The PDK used here is IHP SG13G2 with a modified .lib file: the timing, capacitance and power values were changed, while the .lef, .gds and wire RC files are unchanged. All results below are for the modified .lib, and differ from what the original PDK gives.

$ cat config.mk
export PLATFORM = ihp-sg13g2
export DESIGN_NAME = id_ex_stage_flat
export DESIGN_NICKNAME = d
export VERILOG_FILES = /design/src/rtl/id_ex_stage_if.sv /design/src/rtl/id_ex_stage.sv /design/src/flat_wrapper.sv
export SDC_FILE = /design/constraint.sdc
export NUM_CORES = 1
export LEC_CHECK = 0
export ABC_AREA = 1
export BUFFER_PORTS_ARGS = -buffer_cell sg13g2_buf_2
export CAP_MARGIN = 25
export CORE_MARGIN = 25
export CORE_UTILIZATION = 25
export DETAILED_ROUTE_END_ITERATION = 8
export LIB_FILES = /design/modified/sg13g2_stdcell_typ_1p20V_25C.lib
export MAX_ROUTING_LAYER = Metal4
export SETUP_SLACK_MARGIN = 0.5
export SLEW_MARGIN = 20
export SYNTH_ARGS = -nofsm -noshare
export SYNTH_HDL_FRONTEND = slang
export SYNTH_SLANG_ARGS = --single-unit
$ cat constraint.sdc
create_clock -name clock -period 1.35 [get_ports clock]
set_clock_uncertainty 0.05 [all_clocks]
set_input_delay 0.135 -clock clock [delete_from_list [all_inputs] [get_ports clock]]
set_output_delay 0.135 -clock clock [all_outputs]
set_load 0.02 [all_outputs]
$ cat src/rtl/id_ex_stage_if.sv
// ID/EX pipeline register bus: decode-side inputs, bypass inputs and ALU-side outputs.
interface id_ex_stage_if;
   logic        in_valid, in_ready;
   logic [4:0]  in_rs1, in_rs2, in_rd;
   logic [31:0] in_rs1_data, in_rs2_data, in_imm;
   logic [3:0]  in_operation;
   logic        in_alu_src, in_reg_write;
   logic        flush;
   logic        fwd_mem_we, fwd_wb_we;
   logic [4:0]  fwd_mem_rd, fwd_wb_rd;
   logic [31:0] fwd_mem_data, fwd_wb_data;
   logic        out_valid, out_ready;
   logic [31:0] ReadData1, ReadData2, out_store_data;
   logic [3:0]  Operation;
   logic [4:0]  out_rd;
   logic        out_reg_write;

   modport slave (
      input  in_valid, in_rs1, in_rs2, in_rd, in_rs1_data, in_rs2_data, in_imm,
             in_operation, in_alu_src, in_reg_write, flush,
             fwd_mem_we, fwd_mem_rd, fwd_mem_data, fwd_wb_we, fwd_wb_rd, fwd_wb_data,
             out_ready,
      output in_ready, out_valid, ReadData1, ReadData2, out_store_data,
             Operation, out_rd, out_reg_write
   );

   modport master (
      output in_valid, in_rs1, in_rs2, in_rd, in_rs1_data, in_rs2_data, in_imm,
             in_operation, in_alu_src, in_reg_write, flush,
             fwd_mem_we, fwd_mem_rd, fwd_mem_data, fwd_wb_we, fwd_wb_rd, fwd_wb_data,
             out_ready,
      input  in_ready, out_valid, ReadData1, ReadData2, out_store_data,
             Operation, out_rd, out_reg_write
   );
endinterface

$ cat src/rtl/id_ex_stage.sv
// ID/EX pipeline register with valid/ready handshake, flush, and MEM/WB operand bypass.
module id_ex_stage (
   input  logic          clock,
   input  logic          reset_n,
   id_ex_stage_if.slave  bus
);
   logic        valid_q, valid_d;
   logic [4:0]  rs1_q, rs1_d, rs2_q, rs2_d, rd_q, rd_d;
   logic [31:0] rs1_data_q, rs1_data_d, rs2_data_q, rs2_data_d, imm_q, imm_d;
   logic [3:0]  op_q, op_d;
   logic        alu_src_q, alu_src_d, reg_write_q, reg_write_d;

   logic        capture;
   logic        wb_hit_in1, wb_hit_in2, wb_hit_q1, wb_hit_q2;
   logic [31:0] fwd_rs1, fwd_rs2;

   assign bus.in_ready = (!valid_q || bus.out_ready) && !bus.flush;
   assign capture      = bus.in_valid && bus.in_ready;

   // WB matches on incoming indices (capture) and on held indices (stall refresh)
   assign wb_hit_in1 = bus.fwd_wb_we && (bus.fwd_wb_rd == bus.in_rs1) && (bus.in_rs1 != 5'd0);
   assign wb_hit_in2 = bus.fwd_wb_we && (bus.fwd_wb_rd == bus.in_rs2) && (bus.in_rs2 != 5'd0);
   assign wb_hit_q1  = bus.fwd_wb_we && (bus.fwd_wb_rd == rs1_q) && (rs1_q != 5'd0);
   assign wb_hit_q2  = bus.fwd_wb_we && (bus.fwd_wb_rd == rs2_q) && (rs2_q != 5'd0);

   always_comb begin
      valid_d     = valid_q;
      rs1_d       = rs1_q;
      rs2_d       = rs2_q;
      rd_d        = rd_q;
      rs1_data_d  = rs1_data_q;
      rs2_data_d  = rs2_data_q;
      imm_d       = imm_q;
      op_d        = op_q;
      alu_src_d   = alu_src_q;
      reg_write_d = reg_write_q;
      if (bus.flush) begin
         valid_d = 1'b0;
      end else if (capture) begin
         valid_d     = 1'b1;
         rs1_d       = bus.in_rs1;
         rs2_d       = bus.in_rs2;
         rd_d        = bus.in_rd;
         rs1_data_d  = wb_hit_in1 ? bus.fwd_wb_data : bus.in_rs1_data;
         rs2_data_d  = wb_hit_in2 ? bus.fwd_wb_data : bus.in_rs2_data;
         imm_d       = bus.in_imm;
         op_d        = bus.in_operation;
         alu_src_d   = bus.in_alu_src;
         reg_write_d = bus.in_reg_write;
      end else if (valid_q && bus.out_ready) begin
         valid_d = 1'b0;
      end else if (valid_q) begin
         // A stalled operand must not lose a value that retires from WB meanwhile
         if (wb_hit_q1) rs1_data_d = bus.fwd_wb_data;
         if (wb_hit_q2) rs2_data_d = bus.fwd_wb_data;
      end
   end

   always_ff @(posedge clock or negedge reset_n) begin
      if (!reset_n) begin
         valid_q     <= 1'b0;
         rs1_q       <= 5'd0;
         rs2_q       <= 5'd0;
         rd_q        <= 5'd0;
         rs1_data_q  <= 32'd0;
         rs2_data_q  <= 32'd0;
         imm_q       <= 32'd0;
         op_q        <= 4'd0;
         alu_src_q   <= 1'b0;
         reg_write_q <= 1'b0;
      end else begin
         valid_q     <= valid_d;
         rs1_q       <= rs1_d;
         rs2_q       <= rs2_d;
         rd_q        <= rd_d;
         rs1_data_q  <= rs1_data_d;
         rs2_data_q  <= rs2_data_d;
         imm_q       <= imm_d;
         op_q        <= op_d;
         alu_src_q   <= alu_src_d;
         reg_write_q <= reg_write_d;
      end
   end

   // MEM result is younger than WB, so it wins when both match
   always_comb begin
      fwd_rs1 = rs1_data_q;
      if (bus.fwd_mem_we && (bus.fwd_mem_rd == rs1_q) && (rs1_q != 5'd0))
         fwd_rs1 = bus.fwd_mem_data;
      else if (wb_hit_q1)
         fwd_rs1 = bus.fwd_wb_data;
   end

   always_comb begin
      fwd_rs2 = rs2_data_q;
      if (bus.fwd_mem_we && (bus.fwd_mem_rd == rs2_q) && (rs2_q != 5'd0))
         fwd_rs2 = bus.fwd_mem_data;
      else if (wb_hit_q2)
         fwd_rs2 = bus.fwd_wb_data;
   end

   assign bus.out_valid      = valid_q;
   assign bus.ReadData1      = fwd_rs1;
   assign bus.ReadData2      = alu_src_q ? imm_q : fwd_rs2;
   assign bus.out_store_data = fwd_rs2;
   assign bus.Operation      = op_q;
   assign bus.out_rd         = rd_q;
   assign bus.out_reg_write  = reg_write_q && valid_q;
endmodule

$ cat src/flat_wrapper.sv
// flat-port wrapper written by rule: the top's interface ports become plain ports
module id_ex_stage_flat 
  (clock, reset_n, bus_in_valid, bus_in_rs1, bus_in_rs2, bus_in_rd, bus_in_rs1_data, bus_in_rs2_data, bus_in_imm, bus_in_operation, bus_in_alu_src, bus_in_reg_write, bus_flush, bus_fwd_mem_we, bus_fwd_mem_rd, bus_fwd_mem_data, bus_fwd_wb_we, bus_fwd_wb_rd, bus_fwd_wb_data, bus_out_ready, bus_in_ready, bus_out_valid, bus_ReadData1, bus_ReadData2, bus_out_store_data, bus_Operation, bus_out_rd, bus_out_reg_write);
  id_ex_stage_if bus_i ();
  input  logic clock;
  input  logic reset_n;
  input wire logic [$bits(bus_i.in_valid)-1:0] bus_in_valid;
  input wire logic [$bits(bus_i.in_rs1)-1:0] bus_in_rs1;
  input wire logic [$bits(bus_i.in_rs2)-1:0] bus_in_rs2;
  input wire logic [$bits(bus_i.in_rd)-1:0] bus_in_rd;
  input wire logic [$bits(bus_i.in_rs1_data)-1:0] bus_in_rs1_data;
  input wire logic [$bits(bus_i.in_rs2_data)-1:0] bus_in_rs2_data;
  input wire logic [$bits(bus_i.in_imm)-1:0] bus_in_imm;
  input wire logic [$bits(bus_i.in_operation)-1:0] bus_in_operation;
  input wire logic [$bits(bus_i.in_alu_src)-1:0] bus_in_alu_src;
  input wire logic [$bits(bus_i.in_reg_write)-1:0] bus_in_reg_write;
  input wire logic [$bits(bus_i.flush)-1:0] bus_flush;
  input wire logic [$bits(bus_i.fwd_mem_we)-1:0] bus_fwd_mem_we;
  input wire logic [$bits(bus_i.fwd_mem_rd)-1:0] bus_fwd_mem_rd;
  input wire logic [$bits(bus_i.fwd_mem_data)-1:0] bus_fwd_mem_data;
  input wire logic [$bits(bus_i.fwd_wb_we)-1:0] bus_fwd_wb_we;
  input wire logic [$bits(bus_i.fwd_wb_rd)-1:0] bus_fwd_wb_rd;
  input wire logic [$bits(bus_i.fwd_wb_data)-1:0] bus_fwd_wb_data;
  input wire logic [$bits(bus_i.out_ready)-1:0] bus_out_ready;
  output wire logic [$bits(bus_i.in_ready)-1:0] bus_in_ready;
  output wire logic [$bits(bus_i.out_valid)-1:0] bus_out_valid;
  output wire logic [$bits(bus_i.ReadData1)-1:0] bus_ReadData1;
  output wire logic [$bits(bus_i.ReadData2)-1:0] bus_ReadData2;
  output wire logic [$bits(bus_i.out_store_data)-1:0] bus_out_store_data;
  output wire logic [$bits(bus_i.Operation)-1:0] bus_Operation;
  output wire logic [$bits(bus_i.out_rd)-1:0] bus_out_rd;
  output wire logic [$bits(bus_i.out_reg_write)-1:0] bus_out_reg_write;
  assign bus_i.in_valid = bus_in_valid;
  assign bus_i.in_rs1 = bus_in_rs1;
  assign bus_i.in_rs2 = bus_in_rs2;
  assign bus_i.in_rd = bus_in_rd;
  assign bus_i.in_rs1_data = bus_in_rs1_data;
  assign bus_i.in_rs2_data = bus_in_rs2_data;
  assign bus_i.in_imm = bus_in_imm;
  assign bus_i.in_operation = bus_in_operation;
  assign bus_i.in_alu_src = bus_in_alu_src;
  assign bus_i.in_reg_write = bus_in_reg_write;
  assign bus_i.flush = bus_flush;
  assign bus_i.fwd_mem_we = bus_fwd_mem_we;
  assign bus_i.fwd_mem_rd = bus_fwd_mem_rd;
  assign bus_i.fwd_mem_data = bus_fwd_mem_data;
  assign bus_i.fwd_wb_we = bus_fwd_wb_we;
  assign bus_i.fwd_wb_rd = bus_fwd_wb_rd;
  assign bus_i.fwd_wb_data = bus_fwd_wb_data;
  assign bus_i.out_ready = bus_out_ready;
  assign bus_in_ready = bus_i.in_ready;
  assign bus_out_valid = bus_i.out_valid;
  assign bus_ReadData1 = bus_i.ReadData1;
  assign bus_ReadData2 = bus_i.ReadData2;
  assign bus_out_store_data = bus_i.out_store_data;
  assign bus_Operation = bus_i.Operation;
  assign bus_out_rd = bus_i.out_rd;
  assign bus_out_reg_write = bus_i.out_reg_write;
  id_ex_stage u_core (.clock(clock), .reset_n(reset_n), .bus(bus_i));
endmodule
$ cat ihp-sg13g2_excerpts/config.mk
# Excerpt of ihp-sg13g2/config.mk
# The design's config.mk overrides what is set with ?=.
export DONT_USE_CELLS += \
sg13g2_lgcp_1 \
sg13g2_sighold \
sg13g2_slgcp_1 \
sg13g2_dfrbp_2
export CORE_MARGIN ?= 17.5
export PLACE_DENSITY ?= 0.65
export MIN_ROUTING_LAYER    ?= Metal2
export MAX_ROUTING_LAYER    ?= Metal5
$ cat ihp-sg13g2_excerpts/tech.lef
# Excerpt of ihp-sg13g2/lef/sg13g2_tech.lef
LAYER Metal1
  TYPE ROUTING ;
  DIRECTION HORIZONTAL ;
  PITCH 0.42 ;
  WIDTH 0.16 ;
END Metal1
LAYER Metal2
  TYPE ROUTING ;
  DIRECTION VERTICAL ;
  PITCH 0.48 ;
  WIDTH 0.20 ;
END Metal2
LAYER Metal3
  TYPE ROUTING ;
  DIRECTION HORIZONTAL ;
  PITCH 0.42 ;
  WIDTH 0.20 ;
END Metal3
LAYER Metal4
  TYPE ROUTING ;
  DIRECTION VERTICAL ;
  PITCH 0.48 ;
  WIDTH 0.20 ;
END Metal4
LAYER Metal5
  TYPE ROUTING ;
  DIRECTION HORIZONTAL ;
  PITCH 0.42 ;
  WIDTH 0.20 ;
END Metal5
# Excerpt of ihp-sg13g2/lef/sg13g2_stdcell.lef
SITE CoreSite
  CLASS CORE ;
  SIZE 0.48 BY 3.78 ;
END CoreSite
$ cat ihp-sg13g2_excerpts/setRC.tcl
# Excerpt of ihp-sg13g2/setRC.tcl
# kohm/um and pF/um, for estimates until the routed wires are extracted.
set_layer_rc -layer Metal2 -resistance 2.53519E-03 -capacitance 1.69121E-04
set_layer_rc -layer Metal3 -resistance 1.54329E-03 -capacitance 1.82832E-04
set_layer_rc -layer Metal4 -resistance 6.31424E-04 -capacitance 1.66454E-04
set_layer_rc -layer Metal5 -resistance 6.84051E-04 -capacitance 8.57431E-05
set_wire_rc -signal -resistance 2.07259E-03 -capacitance 1.73072E-04
set_wire_rc -clock -resistance 2.48603E-03 -capacitance 1.44812E-04
$ cat ihp-sg13g2_excerpts/modified/cells.lib
/* Modified .lib (not the original IHP SG13G2 values) */
/* An excerpt, not the whole library; the values are the modified ones that the flow read. Cells:
   for some kinds of gate, the type with the most total area after synthesis of run 1. Some cells of
   the worst setup path after layout of run 1 are included. Delay tables are given for some arcs of
   that path, cut to the rows and columns near its slews and loads. Further tables are examples,
   with their first few index points only. Other cells, attributes and tables are omitted. */
/* /design/modified/sg13g2_stdcell_typ_1p20V_25C.lib (modified) */
library (sg13g2_stdcell_typ_1p20V_25C) {
  delay_model : table_lookup;
  capacitive_load_unit (1,pf);
  leakage_power_unit : "1pW";
  time_unit : "1ns";
  voltage_unit : "1V";
  nom_voltage : 1.2;
  power_lut_template (POWER_7x7ds1) {
    variable_1 : input_transition_time;
    variable_2 : total_output_net_capacitance;
  }
  lu_table_template (TIMING_DELAY_7x7ds1) {
    variable_1 : input_net_transition;
    variable_2 : total_output_net_capacitance;
  }
  power_lut_template (passive_POWER_7x1ds1) {
    variable_1 : input_transition_time;
  }
  cell (sg13g2_a21oi_1) {
    area : 9.072;
    cell_leakage_power : 147.675;
    pin (Y) {
      direction : "output";
      function : "!((A1*A2)+B1)";
    }
    pin (A1) {
      direction : "input";
      capacitance : 0.0037674;
    }
    pin (A2) {
      direction : "input";
      capacitance : 0.00381186;
    }
    pin (B1) {
      direction : "input";
      capacitance : 0.00359786;
    }
  }
  cell (sg13g2_a21oi_2) {
    area : 14.5152;
    pin (Y) {
      direction : "output";
      function : "!((A1*A2)+B1)";
      timing () {
        related_pin : "A2";
        timing_sense : negative_unate;
        timing_type : combinational;
        cell_rise (TIMING_DELAY_7x7ds1) {
          index_1 ("0.0186, 0.0966");
          index_2 ("0.001, 0.0468");
          values ( \
            "0.0458959, 0.167151", \
            "0.0706937, 0.19697" \
          );
        }
      }
    }
    pin (A1) {
      direction : "input";
      capacitance : 0.0072663;
    }
    pin (A2) {
      direction : "input";
      capacitance : 0.00760035;
    }
    pin (B1) {
      direction : "input";
      capacitance : 0.00705014;
    }
  }
  cell (sg13g2_and3_1) {
    area : 12.7008;
    cell_leakage_power : 177.461;
    pin (X) {
      direction : "output";
      function : "(A*B*C)";
      timing () {
        related_pin : "B";
        timing_sense : positive_unate;
        timing_type : combinational;
        cell_rise (TIMING_DELAY_7x7ds1) {
          index_1 ("0.0186, 0.0966, 0.174");
          index_2 ("0.001, 0.0234, 0.039");
          values ( \
            "0.0664002, 0.116963, 0.146514", \
            "0.0869533, 0.137999, 0.167574", \
            "0.102213, 0.154374, 0.184016" \
          );
        }
      }
      internal_power () {
        related_pin : "C";
        rise_power (POWER_7x7ds1) {
          index_1 ("0.0186, 0.0966");
          index_2 ("0.001, 0.0234");
          values ( \
            "0.0142428, 0.0147523", \
            "0.0139346, 0.0144469" \
          );
        }
      }
    }
    pin (A) {
      direction : "input";
      capacitance : 0.00294144;
    }
    pin (B) {
      direction : "input";
      capacitance : 0.00291672;
    }
    pin (C) {
      direction : "input";
      capacitance : 0.00292608;
    }
  }
  cell (sg13g2_buf_2) {
    area : 9.072;
    pin (X) {
      direction : "output";
      function : "A";
      timing () {
        related_pin : "A";
        timing_sense : positive_unate;
        timing_type : combinational;
        cell_rise (TIMING_DELAY_7x7ds1) {
          index_1 ("0.0186, 0.0966, 0.174");
          index_2 ("0.001, 0.0468, 0.078");
          values ( \
            "0.0409299, 0.0921275, 0.124076", \
            "0.0682611, 0.120248, 0.152161", \
            "0.0859451, 0.139013, 0.170975" \
          );
        }
      }
    }
    pin (A) {
      direction : "input";
      capacitance : 0.00238353;
    }
  }
  cell (sg13g2_buf_8) {
    area : 23.5872;
    cell_leakage_power : 616.494;
    pin (X) {
      direction : "output";
      function : "A";
    }
    pin (A) {
      direction : "input";
      capacitance : 0.00779486;
    }
  }
  cell (sg13g2_dfrbpq_1) {
    area : 48.9888;
    cell_leakage_power : 643.25;
    pin (Q) {
      direction : "output";
      function : "IQ";
    }
    pin (CLK) {
      direction : "input";
      capacitance : 0.00296356;
      internal_power () {
        rise_power (passive_POWER_7x1ds1) {
          index_1 ("0.0186, 0.0966");
          values ( \
            "0.00927931, 0.00895482" \
          );
        }
      }
    }
    pin (D) {
      direction : "input";
      capacitance : 0.00151899;
    }
    pin (RESET_B) {
      direction : "input";
      capacitance : 0.00544273;
    }
    ff (IQ,IQN) {
      clear : "RESET_B'";
      clocked_on : "CLK";
      next_state : "D";
    }
  }
  cell (sg13g2_dfrbpq_2) {
    area : 50.8032;
    pin (Q) {
      direction : "output";
      function : "IQ";
      timing () {
        related_pin : "CLK";
        timing_sense : non_unate;
        timing_type : rising_edge;
        cell_fall (TIMING_DELAY_7x7ds1) {
          index_1 ("0.0186, 0.0966");
          index_2 ("0.001, 0.0468");
          values ( \
            "0.103414, 0.142085", \
            "0.126711, 0.165338" \
          );
        }
      }
    }
    pin (CLK) {
      direction : "input";
      capacitance : 0.00297359;
    }
    pin (D) {
      direction : "input";
      capacitance : 0.00152291;
    }
    pin (RESET_B) {
      direction : "input";
      capacitance : 0.00548987;
    }
    ff (IQ,IQN) {
      clear : "RESET_B'";
      clocked_on : "CLK";
      next_state : "D";
    }
  }
  cell (sg13g2_inv_1) {
    area : 5.4432;
    cell_leakage_power : 71.8236;
    pin (Y) {
      direction : "output";
      function : "!(A)";
      timing () {
        related_pin : "A";
        timing_sense : negative_unate;
        timing_type : combinational;
        cell_rise (TIMING_DELAY_7x7ds1) {
          index_1 ("0.0186, 0.0966");
          index_2 ("0.001, 0.0234, 0.039");
          values ( \
            "0.0213873, 0.0882928, 0.133262", \
            "0.0414267, 0.132474, 0.179236" \
          );
        }
      }
    }
    pin (A) {
      direction : "input";
      capacitance : 0.00232263;
    }
  }
  cell (sg13g2_mux2_1) {
    area : 18.144;
    cell_leakage_power : 391.679;
    pin (X) {
      direction : "output";
      function : "(!S*A0)+(S*A1)";
      timing () {
        related_pin : "A0";
        timing_sense : positive_unate;
        timing_type : combinational;
        cell_rise (TIMING_DELAY_7x7ds1) {
          index_1 ("0.0186, 0.0966, 0.174");
          index_2 ("0.001, 0.0234, 0.039");
          values ( \
            "0.0723191, 0.136964, 0.177597", \
            "0.104828, 0.169777, 0.210499", \
            "0.12695, 0.192716, 0.233569" \
          );
        }
      }
    }
    pin (A0) {
      direction : "input";
      capacitance : 0.00339227;
    }
    pin (A1) {
      direction : "input";
      capacitance : 0.00351922;
    }
    pin (S) {
      direction : "input";
      capacitance : 0.00616138;
    }
  }
  cell (sg13g2_nand3_1) {
    area : 9.072;
    cell_leakage_power : 86.313;
    pin (Y) {
      direction : "output";
      function : "!(A*B*C)";
      timing () {
        related_pin : "A";
        timing_sense : negative_unate;
        timing_type : combinational;
        cell_fall (TIMING_DELAY_7x7ds1) {
          index_1 ("0.0186, 0.0966");
          index_2 ("0.001, 0.0234");
          values ( \
            "0.0465654, 0.191058", \
            "0.0735858, 0.230106" \
          );
        }
      }
    }
    pin (A) {
      direction : "input";
      capacitance : 0.002563;
    }
    pin (B) {
      direction : "input";
      capacitance : 0.00267845;
    }
    pin (C) {
      direction : "input";
      capacitance : 0.00265146;
    }
  }
  cell (sg13g2_nor2_1) {
    area : 7.2576;
    cell_leakage_power : 115.264;
    pin (Y) {
      direction : "output";
      function : "!(A+B)";
    }
    pin (A) {
      direction : "input";
      capacitance : 0.00361841;
    }
    pin (B) {
      direction : "input";
      capacitance : 0.00347368;
    }
  }
  cell (sg13g2_nor2_2) {
    area : 10.8864;
    pin (Y) {
      direction : "output";
      function : "!(A+B)";
      timing () {
        related_pin : "B";
        timing_sense : negative_unate;
        timing_type : combinational;
        cell_fall (TIMING_DELAY_7x7ds1) {
          index_1 ("0.0186, 0.0966, 0.174");
          index_2 ("0.001, 0.0234");
          values ( \
            "0.0181765, 0.0438016", \
            "0.0355426, 0.0800858", \
            "0.0446953, 0.103835" \
          );
        }
      }
    }
    pin (A) {
      direction : "input";
      capacitance : 0.00690595;
    }
    pin (B) {
      direction : "input";
      capacitance : 0.00666914;
    }
  }
  cell (sg13g2_o21ai_1) {
    area : 9.072;
    cell_leakage_power : 227.952;
    pin (Y) {
      direction : "output";
      function : "!((A1+A2)*B1)";
      timing () {
        related_pin : "A1";
        timing_sense : negative_unate;
        timing_type : combinational;
        cell_rise (TIMING_DELAY_7x7ds1) {
          index_1 ("0.0186, 0.0966");
          index_2 ("0.001, 0.0234, 0.039");
          values ( \
            "0.0534732, 0.178902, 0.264787", \
            "0.0762786, 0.204826, 0.290938" \
          );
        }
      }
      internal_power () {
        related_pin : "B1";
        rise_power (POWER_7x7ds1) {
          index_1 ("0.0186, 0.0966, 0.174");
          index_2 ("0.001, 0.0234, 0.039");
          values ( \
            "0.00158805, 0.00206962, 0.00206247", \
            "0.00144423, 0.0018483, 0.00188484", \
            "0.00158327, 0.00171265, 0.00184052" \
          );
        }
      }
    }
    pin (A1) {
      direction : "input";
      capacitance : 0.00337155;
    }
    pin (A2) {
      direction : "input";
      capacitance : 0.0033406;
    }
    pin (B1) {
      direction : "input";
      capacitance : 0.00320963;
    }
  }
  cell (sg13g2_or2_1) {
    area : 9.072;
    cell_leakage_power : 194.173;
    pin (X) {
      direction : "output";
      function : "(A+B)";
      timing () {
        related_pin : "A";
        timing_sense : positive_unate;
        timing_type : combinational;
        cell_rise (TIMING_DELAY_7x7ds1) {
          index_1 ("0.0186, 0.0966");
          index_2 ("0.001, 0.0234");
          values ( \
            "0.0377657, 0.0819685", \
            "0.0626654, 0.107219" \
          );
        }
      }
    }
    pin (A) {
      direction : "input";
      capacitance : 0.0025675;
    }
    pin (B) {
      direction : "input";
      capacitance : 0.002389;
    }
  }
  cell (sg13g2_xor2_1) {
    area : 14.5152;
    cell_leakage_power : 266.136;
    pin (X) {
      direction : "output";
      function : "(A^B)";
      timing () {
        related_pin : "A";
        timing_sense : non_unate;
        timing_type : combinational;
        cell_rise (TIMING_DELAY_7x7ds1) {
          index_1 ("0.0186, 0.0966");
          index_2 ("0.001, 0.0234, 0.039");
          values ( \
            "0.0687097, 0.22308, 0.328809", \
            "0.102187, 0.261807, 0.36788" \
          );
        }
      }
    }
    pin (A) {
      direction : "input";
      capacitance : 0.00563036;
    }
    pin (B) {
      direction : "input";
      capacitance : 0.0050329;
    }
  }
}
# results with the modified .lib
## Word level (Yosys, flattened, before mapping)

Index checks and enable logic that the tools add are counted.

| word-level totals | value |
|---|---|
| bits in registers | 118 |
| output and inout bits | 108 |
| logic and storage cells | 61 |

| cells by class | value |
|---|---|
| equality and inequality tests | 7 |
| mux-type cells | 16 |
| bitwise operators | 1 |
| reductions and logical operators | 27 |

Operators by type and width:

| kind | count |
|---|---|
| 32-bit two-way mux | 13 |
| 5-bit equality test | 6 |
| 5-bit nonzero test | 4 |
| 1-bit logical AND | 16 |
| 1-bit two-way mux | 3 |
| 3-bit AND reduction | 1 |
| 3-bit nonzero test | 1 |
| 1-bit logical NOT | 2 |
| 2-bit by 1-bit != test with 1-bit output (second input constant) | 1 |
| 2-bit AND reduction | 1 |
| 2-bit nonzero test | 1 |
| 1-bit logical OR | 1 |
| 1-bit inverter | 1 |

## Depth between registers and ports, before layout

Gate-level depths: netlist of run 1.

| logic depth | value |
|---|---|
| word-level depth | 7 |
| mapped depth | 12 |
| gate-level depth less buffers | 9 |

## Least setup slack after synthesis of run 1

No wires, ideal clock.

| timing | value |
|---|---|
| path type | input to output |
| start | in bus_fwd_wb_rd[3] |
| end | out bus_ReadData2[10] |
| data arrival time | 0.846 ns |
| required time | 1.165 ns |
| slack | 0.319 ns |
| stages | 11 |
| path buffers | 3 |
| cell sequence | buf_8 > or2_2 > nand2_1 > and2_1 > and2_1 > buf_4 > buf_8 > nand3_1 > and3_1 > o21ai_1 > nand2_2 |

| between the ends | value |
|---|---|
| word-level cells in the longest chain between the ends | 6 |

RTL lines:

| element | RTL line | source |
|---|---|---|
| start: declaration | flat_wrapper.sv:22 | `input wire logic [$bits(bus_i.fwd_wb_rd)-1:0] bus_fwd_wb_rd;` |
| 5-bit equality test | id_ex_stage.sv:24 | `assign wb_hit_q2 = bus.fwd_wb_we && (bus.fwd_wb_rd == rs2_q) && (rs2_q != 5'd0);` |
| 1-bit logical AND (2 in series) | id_ex_stage.sv:24 |  |
| 32-bit two-way mux | id_ex_stage.sv:98 | `else if (wb_hit_q2)` |
| 32-bit two-way mux | id_ex_stage.sv:96 | `if (bus.fwd_mem_we && (bus.fwd_mem_rd == rs2_q) && (rs2_q != 5'd0))` |
| 32-bit two-way mux | id_ex_stage.sv:104 | `assign bus.ReadData2 = alu_src_q ? imm_q : fwd_rs2;` |
| end: declaration | flat_wrapper.sv:28 | `output wire logic [$bits(bus_i.ReadData2)-1:0] bus_ReadData2;` |

Every way passes these cells.

## Worst setup path in the final report of run 1

| timing | value |
|---|---|
| start | reg u_core.rs2_q[1] |
| end | reg u_core.rs2_data_q[19] |

| between the ends | value |
|---|---|
| word-level cells in the longest chain between the ends | 7 |
| elaborated cells between the ends (all ways) | 8 |
| classes of those cells | eq/ne: 1; mux: 4; reduce/logical: 3 |

RTL lines:

| element | RTL line | source |
|---|---|---|
| start: declaration | id_ex_stage.sv:8 | `logic [4:0] rs1_q, rs1_d, rs2_q, rs2_d, rd_q, rd_d;` |
| start signal: assignment | id_ex_stage.sv:74 | `rs2_q <= rs2_d;` |
| 5-bit equality test | id_ex_stage.sv:24 |  |
| 1-bit logical AND | id_ex_stage.sv:24 |  |
| 1-bit logical AND (*) | id_ex_stage.sv:24 |  |
| 32-bit two-way mux (*) (4 in series) | -- |  |
| end signal: assignment | id_ex_stage.sv:77 | `rs2_data_q <= rs2_data_d;` |
| end: declaration | id_ex_stage.sv:9 | `logic [31:0] rs1_data_q, rs1_data_d, rs2_data_q, rs2_data_d, imm_q, imm_d;` |

Mark *: on every way between the ends. The rest lies on a longest branch, timed or not. The select of a mux whose other input is x is not followed.
A chain may end at the register's enable or synchronous reset.

## Cells and area after synthesis of run 1, for the excerpt's cell types

Instances and area:

| library cell | count | area (µm²) |
|---|---|---|
| dfrbpq_1 | 118 | 5780.7 |
| o21ai_1 | 180 | 1633.0 |
| and3_1 | 102 | 1295.5 |
| nor2_1 | 146 | 1059.6 |
| a21oi_1 | 101 | 916.3 |
| inv_1 | 142 | 772.9 |
| mux2_1 | 42 | 762.0 |
| nand3_1 | 68 | 616.9 |
| buf_8 | 25 | 589.7 |
| a21oi_2 | 30 | 435.5 |
| or2_1 | 42 | 381.0 |
| nor2_2 | 29 | 315.7 |
| buf_2 | 31 | 281.2 |
| xor2_1 | 5 | 72.6 |
| types not in the excerpt (15) | 318 | 3129.8 |
| total | 1379 | 18042.3 |

## Cell delays on the worst setup path of the routed design of run 1

Extracted parasitics: loads include the wires, and delays are computed at the effective capacitance, not at the whole load.

| launch | value |
|---|---|
| path type | register to register |
| launch clock arrival | 0.2502 ns |

Arcs:

| library cell | arc | edge in and out | input wire delay (ns) | input transition (ns) | fanout | load (pF) | cell delay (ns) | arrival at the output (ns) |
|---|---|---|---|---|---|---|---|---|
| dfrbpq_2 | CLK -> Q | rise -> fall | 0.0000 | 0.0189 | 3 | 0.0129 | 0.1135 | 0.3637 |
| buf_2 | A -> X | fall -> fall | 0.0001 | 0.0204 | 1 | 0.0073 | 0.0514 | 0.4152 |
| nor2_2 | B -> Y | fall -> rise | 0.0000 | 0.0178 | 1 | 0.0038 | 0.0363 | 0.4516 |
| nand3_1 | A -> Y | rise -> fall | 0.0000 | 0.0321 | 2 | 0.0075 | 0.0939 | 0.5455 |
| buf_2 | A -> X | fall -> fall | 0.0001 | 0.0894 | 2 | 0.0111 | 0.0787 | 0.6243 |
| buf_1 | A -> X | fall -> fall | 0.0001 | 0.0229 | 1 | 0.0051 | 0.0472 | 0.6715 |
| and2_2 | B -> X | fall -> fall | 0.0001 | 0.0186 | 2 | 0.0172 | 0.0652 | 0.7368 |
| buf_8 | A -> X | fall -> fall | 0.0001 | 0.0272 | 6 | 0.0568 | 0.0615 | 0.7984 |
| buf_16 | A -> X | fall -> fall | 0.0045 | 0.0278 | 6 | 0.0311 | 0.0530 | 0.8560 |
| nand3_1 | A -> Y | fall -> rise | 0.0008 | 0.0160 | 2 | 0.0129 | 0.0617 | 0.9185 |
| buf_1 | A -> X | rise -> rise | 0.0002 | 0.0812 | 1 | 0.0091 | 0.0732 | 0.9918 |
| buf_1 | A -> X | rise -> rise | 0.0001 | 0.0344 | 1 | 0.0050 | 0.0497 | 1.0417 |
| [4 not listed] | -- | -- | -- | -- | -- | -- | -- | -- |
| buf_1 | A -> X | rise -> rise | 0.0000 | 0.0188 | 1 | 0.0032 | 0.0410 | 1.2710 |
| buf_1 | A -> X | rise -> rise | 0.0000 | 0.0167 | 1 | 0.0038 | 0.0416 | 1.3126 |
| buf_1 | A -> X | rise -> rise | 0.0000 | 0.0183 | 1 | 0.0050 | 0.0448 | 1.3575 |
| buf_2 | A -> X | rise -> rise | 0.0001 | 0.0217 | 1 | 0.0109 | 0.0531 | 1.4106 |
| buf_1 | A -> X | rise -> rise | 0.0002 | 0.0242 | 1 | 0.0035 | 0.0433 | 1.4542 |
| buf_1 | A -> X | rise -> rise | 0.0000 | 0.0177 | 1 | 0.0028 | 0.0398 | 1.4940 |
| buf_1 | A -> X | rise -> rise | 0.0000 | 0.0156 | 1 | 0.0043 | 0.0425 | 1.5365 |
| buf_2 | A -> X | rise -> rise | 0.0000 | 0.0197 | 1 | 0.0069 | 0.0479 | 1.5844 |
| buf_2 | A -> X | rise -> rise | 0.0001 | 0.0188 | 1 | 0.0065 | 0.0471 | 1.6317 |
| and3_1 | B -> X | rise -> rise | 0.0001 | 0.0182 | 1 | 0.0075 | 0.0810 | 1.7128 |
| nor2_2 | B -> Y | rise -> fall | 0.0000 | 0.0326 | 1 | 0.0085 | 0.0310 | 1.7438 |
| a21oi_2 | A2 -> Y | fall -> rise | 0.0001 | 0.0373 | 1 | 0.0040 | 0.0598 | 1.8037 |

| at the end point | value |
|---|---|
| data arrival time | 1.8038 ns |
| required time | 1.4801 ns |
| slack | -0.3237 ns |

# results with the modified .lib
==> results of run 1 <==
## registers in the layout, indices dropped and copies added (netlist names)
name / cells
u_core.rs2_data_q: 32
u_core.rs2_q: 5
u_core.reg_write_q: 1
u_core.bus.out_rd: 5
u_core.bus.out_valid: 1
u_core.alu_src_q: 1
u_core.rs1_q: 5
u_core.rs1_data_q: 32
u_core.bus.Operation: 4
u_core.imm_q: 32
## worst max-delay path, stage by stage, from the launching register on
cell and delay (ps):
dfrbpq_2 110, buf_2 50, nor2_2 40, nand3_1 90, buf_2 80, buf_1 50
and2_2 70, buf_8 60, buf_16 50, nand3_1 60, buf_1 70, buf_1 50
buf_1 50, buf_1 40, buf_1 50, buf_1 50, buf_1 40, buf_1 40
buf_1 40, buf_2 50, buf_1 40, buf_1 40, buf_1 40, buf_2 50
buf_2 50, and3_1 80, nor2_2 30, a21oi_2 60
## final timing paths
path	to	cells after the start	slack (ps)
setup / recovery	u_core.rs2_data_q[19]	27	-320
hold / removal	u_core.rs2_q[0]	3	20
setup reg to reg	u_core.rs2_data_q[19]	27	-320
hold reg to reg	u_core.rs1_data_q[14]	2	160
max in group asynchronous	u_core.rs1_data_q[6]	3	810
min in group asynchronous	u_core.rs2_data_q[30]	2	150
## area by class of cell
type	instances	area (sq um)	area share (%)
Timing Repair Buffer	957	12210	39.17
Multi-Input combinational cell	1005	10620	34.08
Sequential cell	118	5801	18.62
Clock buffer	59	1649	5.293
Inverter	152	885.4	2.842
## synthesized netlist by cell type (19+ instances only)
library cell	instances
o21ai_1	180
mux2_1	42
buf_1	27
and2_1	41
or2_1	42
nand2_1	77
nor2b_2	30
buf_4	19
or2_2	31
nor2_1	146
nor2_2	29
a21oi_2	30
buf_8	25
nor2b_1	35
and3_1	102
inv_1	142
nand2_2	40
buf_2	31
dfrbpq_1	118
a21oi_1	101
nand3_1	68
## what timing repair did
item | CTS | global route
setup endpoints to repair | 214 | 212
setup buffers | 315 | 85
gates cloned | 0 | 0
pin swaps | 156 | 122
endpoints found under the hold margin | 51 | 0
gates resized for setup | 325 | 227
hold buffers | 51 | 0
## power groups by stage
stage | clock (mW) | combinational [mW] | sequential (mW)
3_3_place_gp | 0 | 4.09 | 4.80
4_1_cts | 5.59 | 5.60 | 4.80
6_report | 5.58 | 6.56 | 4.82
5_1_grt | 5.81 | 6.96 | 4.87
2_1_floorplan | 0 | 2.68 | 4.76
3_5_place_dp | 0 | 4.14 | 4.82
## metal layers
metal   track usage, %  vias to the layer above  routed length [um]
Metal1               -                     6384                   -
Metal5               -                        -                   0
Metal4          0.7440                        0                6139
Metal3           14.11                      803               32030
Metal2           21.32                     6235               36960
## per-stage QoR
step                TNS [ps]  area, sq um  instances  hold WS (ps)
floorplan                  0        18470       1379         145.1
global placement           0        21450       1781         154.0
detailed placement    -2.176        21450       1781         157.3
CTS                    -8175        28770       2206         4.568
global route          -24610        31160       2291         4.296
finish                -13100        31160       2291         22.65
## cells by family (layout without fill, tap and decap cells)
group / count (synthesis) / in the layout / share of synthesized area (%)
DFF: 118 / 118 / 32.04
and+or+nand+nor: 642 / 642 / 33.71
buffers and inverters: 256 / 1168 / 12.69
xor gates and xnor gates: 7 / 7 / 0.5632
AOI/OAI and AO/OA: 313 / 313 / 16.66
muxes: 43 / 43 / 4.334
==> key figures, run 1 <==
Yosys
  • Synthesized instance count: 1379
  • #FFs+latches synth: 118
  • Syn avg cell area: 13.08 sq um
  • Synth area leaders: dfrbpq_1 32%, o21ai_1 9.1%, and3_1 7.2%
  • Share of the synthesized area in the top cell type: 32.04%
  • Syn nets: 1577
  • Yosys warnings: 1
  • Count of cell types in the netlist: 29
  • Leading area contributor after synthesis: dfrbpq_1
  • Top_reg_cell synth: dfrbpq_1
  • Post-synthesis cell area: 0.01804 sq mm
  • Sequential share of the synthesized area: 32.04%

Place
  • RD Place Congestion: 0.7533
  • DPL Wire Length: 51.81 mm
  • IO Port Bufs: 305
  • DP Worst Slack: -2.176 ps

Cells and area
  • Number of fill cells: 4133
  • Finished Core Util: 43.97%
  • Nets: 2481
  • Commonest non-fill, non-tap cell in the layout: buf_1
  • Syn-to-layout area delta: 72.70%
  • Share of cells above drive strength 1: 41.29%
  • ANT cells: 0
  • Most frequent cells in the layout: 353 x buf_1, 343 x buf_2, 180 x o21ai_1

Power
  • Pint: 12.17 mW
  • Total power: 16.96 mW
  • Clock network fraction of design power: 32.9%
  • Seq pwr share: 28.4%
  • Max VDD drop: 0.01113 V
  • Sw Share: 28.22%
  • Power Dens Cells: 544.3 mW/mm^2
  • Leak pwr: 3919 nW
  • NetSw: 4.786 mW
  • Combinational Power Share: 38.7%

Die
  • Die Wd: 318.6 um
  • Die area: 0.1015 sq mm
  • Ports: 306
  • Tapcells: 0
  • Row count: 70
  • Initial core utilization: 25.46%
  • Core Box Area: 0.07087 sq mm
  • Die height: 318.6 um

Clock network
  • Clk buf depth: 3
  • Clock sinks: 118
  • Clk Latency, worst-skew pair: 260 ps
  • Num CTS Buffers: 49
  • Clk slew on worst S/H paths: 20 ps
  • CTS tree: done
  • Root Driver: buf_8
  • H-tree depth: 5

Global routing
  • Vias in the first global route: 13.01k
  • Largest net degree at the start of global routing: 17
  • Grt total ovfl: 0
  • Antenna violations before repair: 0
  • Gr usage total: 12.22%
  • Global-route wire length before repair: 101.5 mm

Timing
  • Max-slew violation count: 0
  • Final worst slack: -323.7 ps
  • Minimum clock period: 1674 ps
  • Final Hold Viols: 0
  • Max-fanout violation count: 1
  • Unrepaired setup endpoints after global routing: true
  • Fmax achieved: 597.5 MHz
  • Final-report setup violation count: 116
  • Slew HR: 86.84%
  • Slew @ Worst Pin: 329.9 ps
  • Fin crit share: 124.0%

Worst setup path
  • Worst setup path start: u_core.rs2_q[1]
  • Worst EP arrival: 1800 ps
  • Worst Path Required: 1480 ps
  • Maximum fanout along the worst path: 6
  • Crit end category: register
  • Crit start category: register
  • Worst r2r src: u_core.rs2_q[1]
  • Crit Path Class: reg2reg

Detailed routing
  • 1st-iter DRT viols: 885
  • ANT nets after route: 0
  • WL/cell: 32.79 um
  • DR DRC count: 0
  • Vias: 13.42k
  • Number of detailed-route iterations in the first pass: 5
  • Drt via density: 5.859
  • Total Wirelength: 75.13 mm

Worst hold path
  • Min-delay src: bus_in_rs2[0]
  • Type of the worst min-delay path: in2reg

Outcome
  • Outcome: finished with violations
  • Failing checks: fanout limit, setup timing

Job
  • Max cap viols: 0
No activity file was read; power rests on OpenSTA's default activity.
==> run 2: changes to the inputs <==
--- a/config.mk
+++ b/config.mk
@@ -5,8 +5,7 @@
 export SDC_FILE = /design/constraint.sdc
 export NUM_CORES = 1
 export LEC_CHECK = 0
-export ABC_AREA = 1
-export BUFFER_PORTS_ARGS = -buffer_cell sg13g2_buf_2
+export BUFFER_PORTS_ARGS = -buffer_cell sg13g2_buf_4
 export CAP_MARGIN = 25
 export CORE_MARGIN = 25
 export CORE_UTILIZATION = 25
# results with the modified .lib
==> run 2 against run 1 <==
The run still ends with fanout limit, setup timing unresolved. Critical path depth fell by 6. Non-clock buffer count shrank 192. Register-to-register slack got worse by 30 ps. Hold slack better by 1.0 ps.
==> key figures, run 2 <==
Yosys
  • Sequential share of the synthesized area: 40.04%
  • Yosys warnings: 1
  • Post-synthesis cell area: 0.01444 sq mm
  • Count of cell types in the netlist: 28
  • Syn avg cell area: 15.41 sq um
  • Share of the synthesized area in the top cell type: 40.04%
  • Synth area leaders: dfrbpq_1 40%, mux2_1 15%, o21ai_1 9.2%
  • Synthesized instance count: 937
  • Syn nets: 1135
  • #FFs+latches synth: 118
  • Top_reg_cell synth: dfrbpq_1
  • Leading area contributor after synthesis: dfrbpq_1
  • Most common cell in the netlist: o21ai_1
  • Commonest cells in the synthesized netlist: 147 x o21ai_1, 123 x mux2_1, 118 x dfrbpq_1, 80 x inv_1, 69 x and2_1

Detailed routing
  • Total Wirelength: 64.02 mm
  • ANT nets after route: 0
  • Uppermost routed layer: Metal4
  • DR DRC count: 0
  • WL Metal4: 4.840 mm
  • Drt via density: 6.275
  • 1st-iter DRT viols: 864
  • Metal2 wire length: 30.83 mm
  • Number of detailed-route iterations in the first pass: 5
  • Vias: 10.46k
  • WL/cell: 38.40 um
  • Routed wl Metal3: 28.35 mm

Global routing
  • Gr usage total: 12.79%
  • Vias in the first global route: 10.52k
  • Antenna violations before repair: 0
  • Largest net degree at the start of global routing: 17
  • Global-route wire length before repair: 86.54 mm
  • Grt total ovfl: 0

Power
  • Max VDD drop: 0.01047 V
  • Power Dens Cells: 561.1 mW/mm^2
  • Total power: 15.70 mW
  • Leak pwr: 2971 nW

Worst setup path
  • Crit start category: register
  • Crit Path Class: reg2reg
  • Worst EP arrival: 1810 ps
  • Maximum fanout along the worst path: 4
  • Crit end category: register
  • CP Cell Sequence: xor2_1 > nor4_2 > buf_1 > buf_1 > buf_1 > buf_1 > buf_1 > buf_1 > buf_1 > buf_1 > buf_1 > buf_1 > buf_2 > buf_8 > and2_1 > a22oi_1 > buf_4 > buf_8 > buf_16 > buf_8 > o21ai_1
  • Worst Path Required: 1460 ps
  • CP most frequent cell: buf_1
  • Worst path max stage delay: 210 ps
  • Slowest-stage cell, CP: nor4_2

Cells and area
  • Syn-to-layout area delta: 93.77%
  • Number of fill cells: 3070
  • Most frequent cells in the layout: 302 x buf_4, 154 x buf_1, 147 x o21ai_1
  • ANT cells: 0
  • Non-filler cells, final: 1667
  • Share of cells above drive strength 1: 39.29%
  • Nets: 1856
  • Largest regs: u_core.imm_q (32), u_core.rs1_data_q (32), u_core.rs2_data_q (32)
  • Commonest non-fill, non-tap cell in the layout: buf_4

Job
  • Max cap viols: 0

Place
  • Post-Place Cells: 1349
  • RD Place Congestion: 0.7908
  • DPL Wire Length: 46.77 mm
  • IO Port Bufs: 305

Clock network
  • CTS tree: done
  • Clock sinks: 118
  • Clk slew on worst S/H paths: 20 ps
  • Num CTS Buffers: 49
  • H-tree depth: 5
  • Root Driver: buf_8
  • Clk Latency, worst-skew pair: 250 ps
  • Clk buf depth: 3

Timing
  • Slew HR: 89.62%
  • Final-report setup violation count: 128
  • Minimum clock period: 1706 ps
  • Unrepaired setup endpoints after global routing: true
  • Final worst slack: -356.1 ps
  • Final Hold Viols: 0
  • Max-fanout violation count: 1
  • Fin crit share: 126.4%
  • Hold WS: 23.67 ps
  • Fmax achieved: 586.1 MHz
  • Slew @ Worst Pin: 260.2 ps
  • Max-slew violation count: 0

Die
  • Ports: 306
  • Initial core utilization: 25.31%
  • Core Box Area: 0.05704 sq mm
  • Row count: 63
  • Die area: 0.08428 sq mm
  • Tapcells: 0
  • Die height: 290.3 um
  • Die Wd: 290.3 um

Worst hold path
  • Type of the worst min-delay path: in2reg

Outcome
  • Failing checks: fanout limit, setup timing
  • Outcome: finished with violations
## run 2: cell types whose count changed in the layout (fill, tap and decap cells not counted), moves of 40 or more
| cell | before | now |
|---|---|---|
| buf_4 | 31 | 302 |
| inv_1 | 138 | 80 |
| a221oi_1 | 0 | 58 |
| nand2_2 | 52 | 3 |
| buf_8 | 179 | 122 |
| a21oi_2 | 109 | 22 |
| mux2_1 | 42 | 82 |
| dlygate4sd3_1 | 51 | 110 |
| buf_2 | 343 | 68 |
| buf_1 | 353 | 154 |
| and3_1 | 92 | 0 |
| mux2_2 | 1 | 41 |
| nor2_2 | 71 | 1 |
| nor2_1 | 104 | 2 |
## run 2: cell families after synthesis
logic type                synth area share (%)
AOI/OAI and AO/OA                        19.05
and+or+nand+nor                          14.77
buffers and inverters                    8.169
muxes                                    15.46
DFF                                      40.04
xor gates and xnor gates                 2.514
## run 2: metal layers
metal / vias up / GRT usage (%)
Metal4: 0 / 0.6448
Metal3: 566 / 15.16
Metal1: 4905 / -
Metal5: - / -
Metal2: 4989 / 21.95
## run 2: area by class of cell
class	count	area [sq um]	area share, %
Clock buffer	60	1657	5.922
Sequential cell	118	5797	20.72
Inverter	80	435.5	1.557
Timing Repair Buffer	765	12270	43.84
Multi-Input combinational cell	644	7820	27.95
## run 2: worst paths after layout
check                                           from                    end  slack, ps  cells past startpoint
worst max-delay path                 u_core.rs1_q[4]  u_core.rs1_data_q[30]       -360                     21
worst min-delay path             bus_in_rs2_data[10]  u_core.rs2_data_q[10]         20                      3
worst max register to register       u_core.rs1_q[4]  u_core.rs1_data_q[30]       -360                     21
worst min register to register  u_core.rs2_data_q[8]   u_core.rs2_data_q[8]        170                      2
max in group asynchronous                    reset_n     u_core.reg_write_q        610                      5
min in group asynchronous                    reset_n       u_core.imm_q[10]        260                      2
## run 2: power breakdown
| group | internal, mW | switching (mW) | total, mW |
|---|---|---|---|
| combinational | 3.14 | 2.17 | 5.31 |
| clock | 4.00 | 1.51 | 5.51 |
| sequential | 4.58 | 0.296 | 4.88 |
## run 2: metrics by stage
stage	setup slack (ps)	area [sq um]	util (%)	TNS (ps)
finish	-356.1	27970	49.04	-27790
global route	-405.9	27970	49.04	-37590
CTS	-178.5	26110	45.77	-17450
detailed placement	-131.4	20360	35.69	-4311
global placement	-89.38	20360	35.69	-2830
floorplan	136.4	15160	-	0
## run 2: worst max-delay path: cells and delay by family, from the launching register on
family / cells / cell delay, ps
buffers and inverters: 16 / 840
and+or+nand+nor: 2 / 270
AOI/OAI and AO/OA: 2 / 180
DFF: 1 / 130
xor gates and xnor gates: 1 / 130
## run 2: what timing repair did
item | 4_1_cts | 5_1_grt
gates resized for setup | 185 | 123
hold buffers | 110 | 0
endpoints found under the hold margin | 117 | 0
pin swaps | 65 | 73
endpoints found under the setup margin | 207 | 208
setup buffers | 95 | 53
==> run 3: changes to the inputs <==
--- a/config.mk
+++ b/config.mk
@@ -7,11 +7,14 @@
 export LEC_CHECK = 0
 export BUFFER_PORTS_ARGS = -buffer_cell sg13g2_buf_4
 export CAP_MARGIN = 25
+export CELL_PAD_IN_SITES_DETAIL_PLACEMENT = 0
+export CELL_PAD_IN_SITES_GLOBAL_PLACEMENT = 2
 export CORE_MARGIN = 25
 export CORE_UTILIZATION = 25
 export DETAILED_ROUTE_END_ITERATION = 8
 export LIB_FILES = /design/modified/sg13g2_stdcell_typ_1p20V_25C.lib
 export MAX_ROUTING_LAYER = Metal4
+export PLACE_DENSITY_LB_ADDON = 0.1
 export SETUP_SLACK_MARGIN = 0.5
 export SLEW_MARGIN = 20
 export SYNTH_ARGS = -nofsm -noshare
# results with the modified .lib
==> run 3 against run 2 <==
The run still ends with fanout limit, setup timing unresolved. Power is 0.45% higher. Register-to-register slack better by 170 ps. Global-route usage rose by 0.059 points. Largest power group unchanged. Fmax grew 6.7%. Sequential cell count unchanged.
==> key figures, run 3 (synthesis results as in run 2) <==
Outcome
  • Outcome: finished with violations
  • Failing checks: fanout limit, setup timing

Clock network
  • Root Driver: buf_8
  • CTS tree: done
  • Clk Latency, worst-skew pair: 250 ps
  • H-tree depth: 5
  • Num CTS Buffers: 49
  • Clk buf depth: 3
  • Clk slew on worst S/H paths: 20 ps
  • Clock sinks: 118

Global routing
  • Vias in the first global route: 10.51k
  • Gr usage total: 12.85%
  • Grt total ovfl: 0
  • Global-route wire length before repair: 86.03 mm
  • Largest net degree at the start of global routing: 17
  • Antenna violations before repair: 0

Job
  • Max cap viols: 0

Power
  • Power Dens Cells: 558.3 mW/mm^2
  • Total power: 15.77 mW
  • Leak pwr: 2880 nW
  • Max VDD drop: 0.03136 V

Worst setup path
  • Worst R2R Setup Slack: -190 ps
  • Crit start category: register
  • R2r endpoint: u_core.rs1_data_q[16]
  • Crit end category: output pin
  • Crit Path Class: reg2out
  • Crit path depth: 11
  • Slowest-stage cell, CP: a22oi_1
  • Worst r2r src: u_core.rs1_q[0]
  • R2R cell count: 22
  • Worst path top cell family by delay: buffers and inverters
  • CP most frequent cell: buf_4
  • Maximum fanout along the worst path: 3
  • CP Buf/Inv Count: 6
  • Worst Path Required: 1160 ps
  • CP Cell Sequence: buf_8 > buf_4 > xor2_1 > nor4_2 > buf_4 > buf_2 > a22oi_1 > a22oi_1 > buf_4 > mux2_2 > buf_8
  • Worst path max stage delay: 180 ps
  • Worst EP arrival: 1410 ps

Die
  • Row count: 63
  • Core Box Area: 0.05704 sq mm
  • Tapcells: 0
  • Die height: 290.3 um
  • Die area: 0.08428 sq mm
  • Die Wd: 290.3 um
  • Ports: 306
  • Initial core utilization: 25.31%

Cells and area
  • ANT cells: 0
  • Most frequent cells in the layout: 278 x buf_4, 167 x buf_8, 147 x o21ai_1
  • Syn-to-layout area delta: 95.63%
  • Nets: 1857
  • Finished Cell Area: 0.02824 sq mm
  • Non-filler cells, final: 1668
  • Largest regs: u_core.imm_q (32), u_core.rs1_data_q (32), u_core.rs2_data_q (32)
  • Commonest non-fill, non-tap cell in the layout: buf_4
  • Number of fill cells: 3302
  • Finished Core Util: 49.51%
  • Share of cells above drive strength 1: 40.53%

Detailed routing
  • WL/cell: 36.91 um
  • Metal2 wire length: 32.10 mm
  • Drt via density: 5.746
  • Routed wl Metal3: 28.76 mm
  • Vias: 9585
  • WL Metal4: 705 um
  • Number of detailed-route iterations in the first pass: 4
  • Total Wirelength: 61.57 mm
  • 1st-iter DRT viols: 448
  • DR DRC count: 0
  • ANT nets after route: 0

Place
  • DPL Wire Length: 48.59 mm
  • Area after DPL: 0.02046 sq mm
  • Post-Place Cells: 1356
  • RD Place Congestion: 0.7225
  • IO Port Bufs: 305

Timing
  • Final worst slack: -249.3 ps
  • Fin crit share: 118.5%
  • Fmax achieved: 625.3 MHz
  • Hold WS: 16.46 ps
  • Max-slew violation count: 0
  • Slew HR: 90.18%
  • Final-report setup violation count: 128
  • Slew @ Worst Pin: 246.3 ps
  • Minimum clock period: 1599 ps
  • Unrepaired setup endpoints after global routing: true
  • Final Hold Viols: 0
  • Max-fanout violation count: 1

Worst hold path
  • Worst hold path stage count: 3
  • Min-delay src: bus_fwd_wb_data[14]
  • Type of the worst min-delay path: in2reg
  • Worst Hold Path EP: u_core.rs1_data_q[14]
run 3: cell count changes in the layout (fill, tap and decap cells not counted), moves of 6 or more:
cell    change
buf_4      -24
buf_1      -17
buf_8      +45
buf_2       +6
buf_16      -8
run 3: power breakdown:
group,internal [mW],switching (mW)
sequential,4.58,0.272
combinational,3.30,2.13
clock,4.00,1.48
total,11.9,3.88
run 3: worst max-delay path by stage:
stage          slack (ps)                 to             start
6_report             -250  bus_ReadData2[30]   u_core.rs2_q[3]
5_1_grt              -350  bus_ReadData2[25]   u_core.rs2_q[2]
4_1_cts              -260  bus_ReadData2[29]   u_core.rs2_q[0]
3_5_place_dp         -150   bus_ReadData1[8]  bus_fwd_wb_rd[1]
3_3_place_gp         -140   bus_ReadData1[8]  bus_fwd_wb_rd[1]
2_1_floorplan         140  bus_ReadData2[30]  bus_fwd_wb_rd[0]
run 3: timing repair:
item,in CTS,in global routing
hold endpoints to repair,109,4
pin swaps,63,56
setup buffers,87,56
endpoints found under the setup margin,206,202
hold buffers,105,4
gates resized for setup,205,136
run 3: area by class of cell:
type                            count  area, sq um  share of cell area, %
Clock buffer                       60         1657                  5.865
Multi-Input combinational cell    644         7820                  27.69
Inverter                           80        437.3                  1.548
Timing Repair Buffer              766        12530                  44.37
Sequential cell                   118         5799                  20.53
run 3: worst reg2reg max path, stage by stage (launching register included):
cell and delay [ps]:
dfrbpq_2 120, xor2_1 120, a221oi_1 90, buf_2 80, buf_1 50, buf_1 40
buf_1 40, buf_1 40, buf_1 40, buf_1 50, buf_1 50, buf_1 40
buf_1 50, buf_1 50, buf_1 40, buf_2 50, buf_2 50, a21oi_2 50
buf_8 80, buf_16 60, buf_1 50, a221oi_1 120, o21ai_1 60
run 3: routing by layer:
metal,track usage (%),share of wire (%),vias to the layer above
Metal3,15.74,47,162
Metal2,22.04,52,4513
Metal5,-,0,-
Metal4,0.02015,1.1,0
Metal1,-,-,4910
run 3: stage by stage:
| step | setup slack, ps | TNS (ps) |
|---|---|---|
| 2_1_floorplan | 136.4 | 0 |
| 3_3_place_gp | -135.7 | -6754 |
| 3_5_place_dp | -145.2 | -6268 |
| 4_1_cts | -259.7 | -20790 |
| 5_1_grt | -348.8 | -36480 |
| 6_report | -249.3 | -21690 |
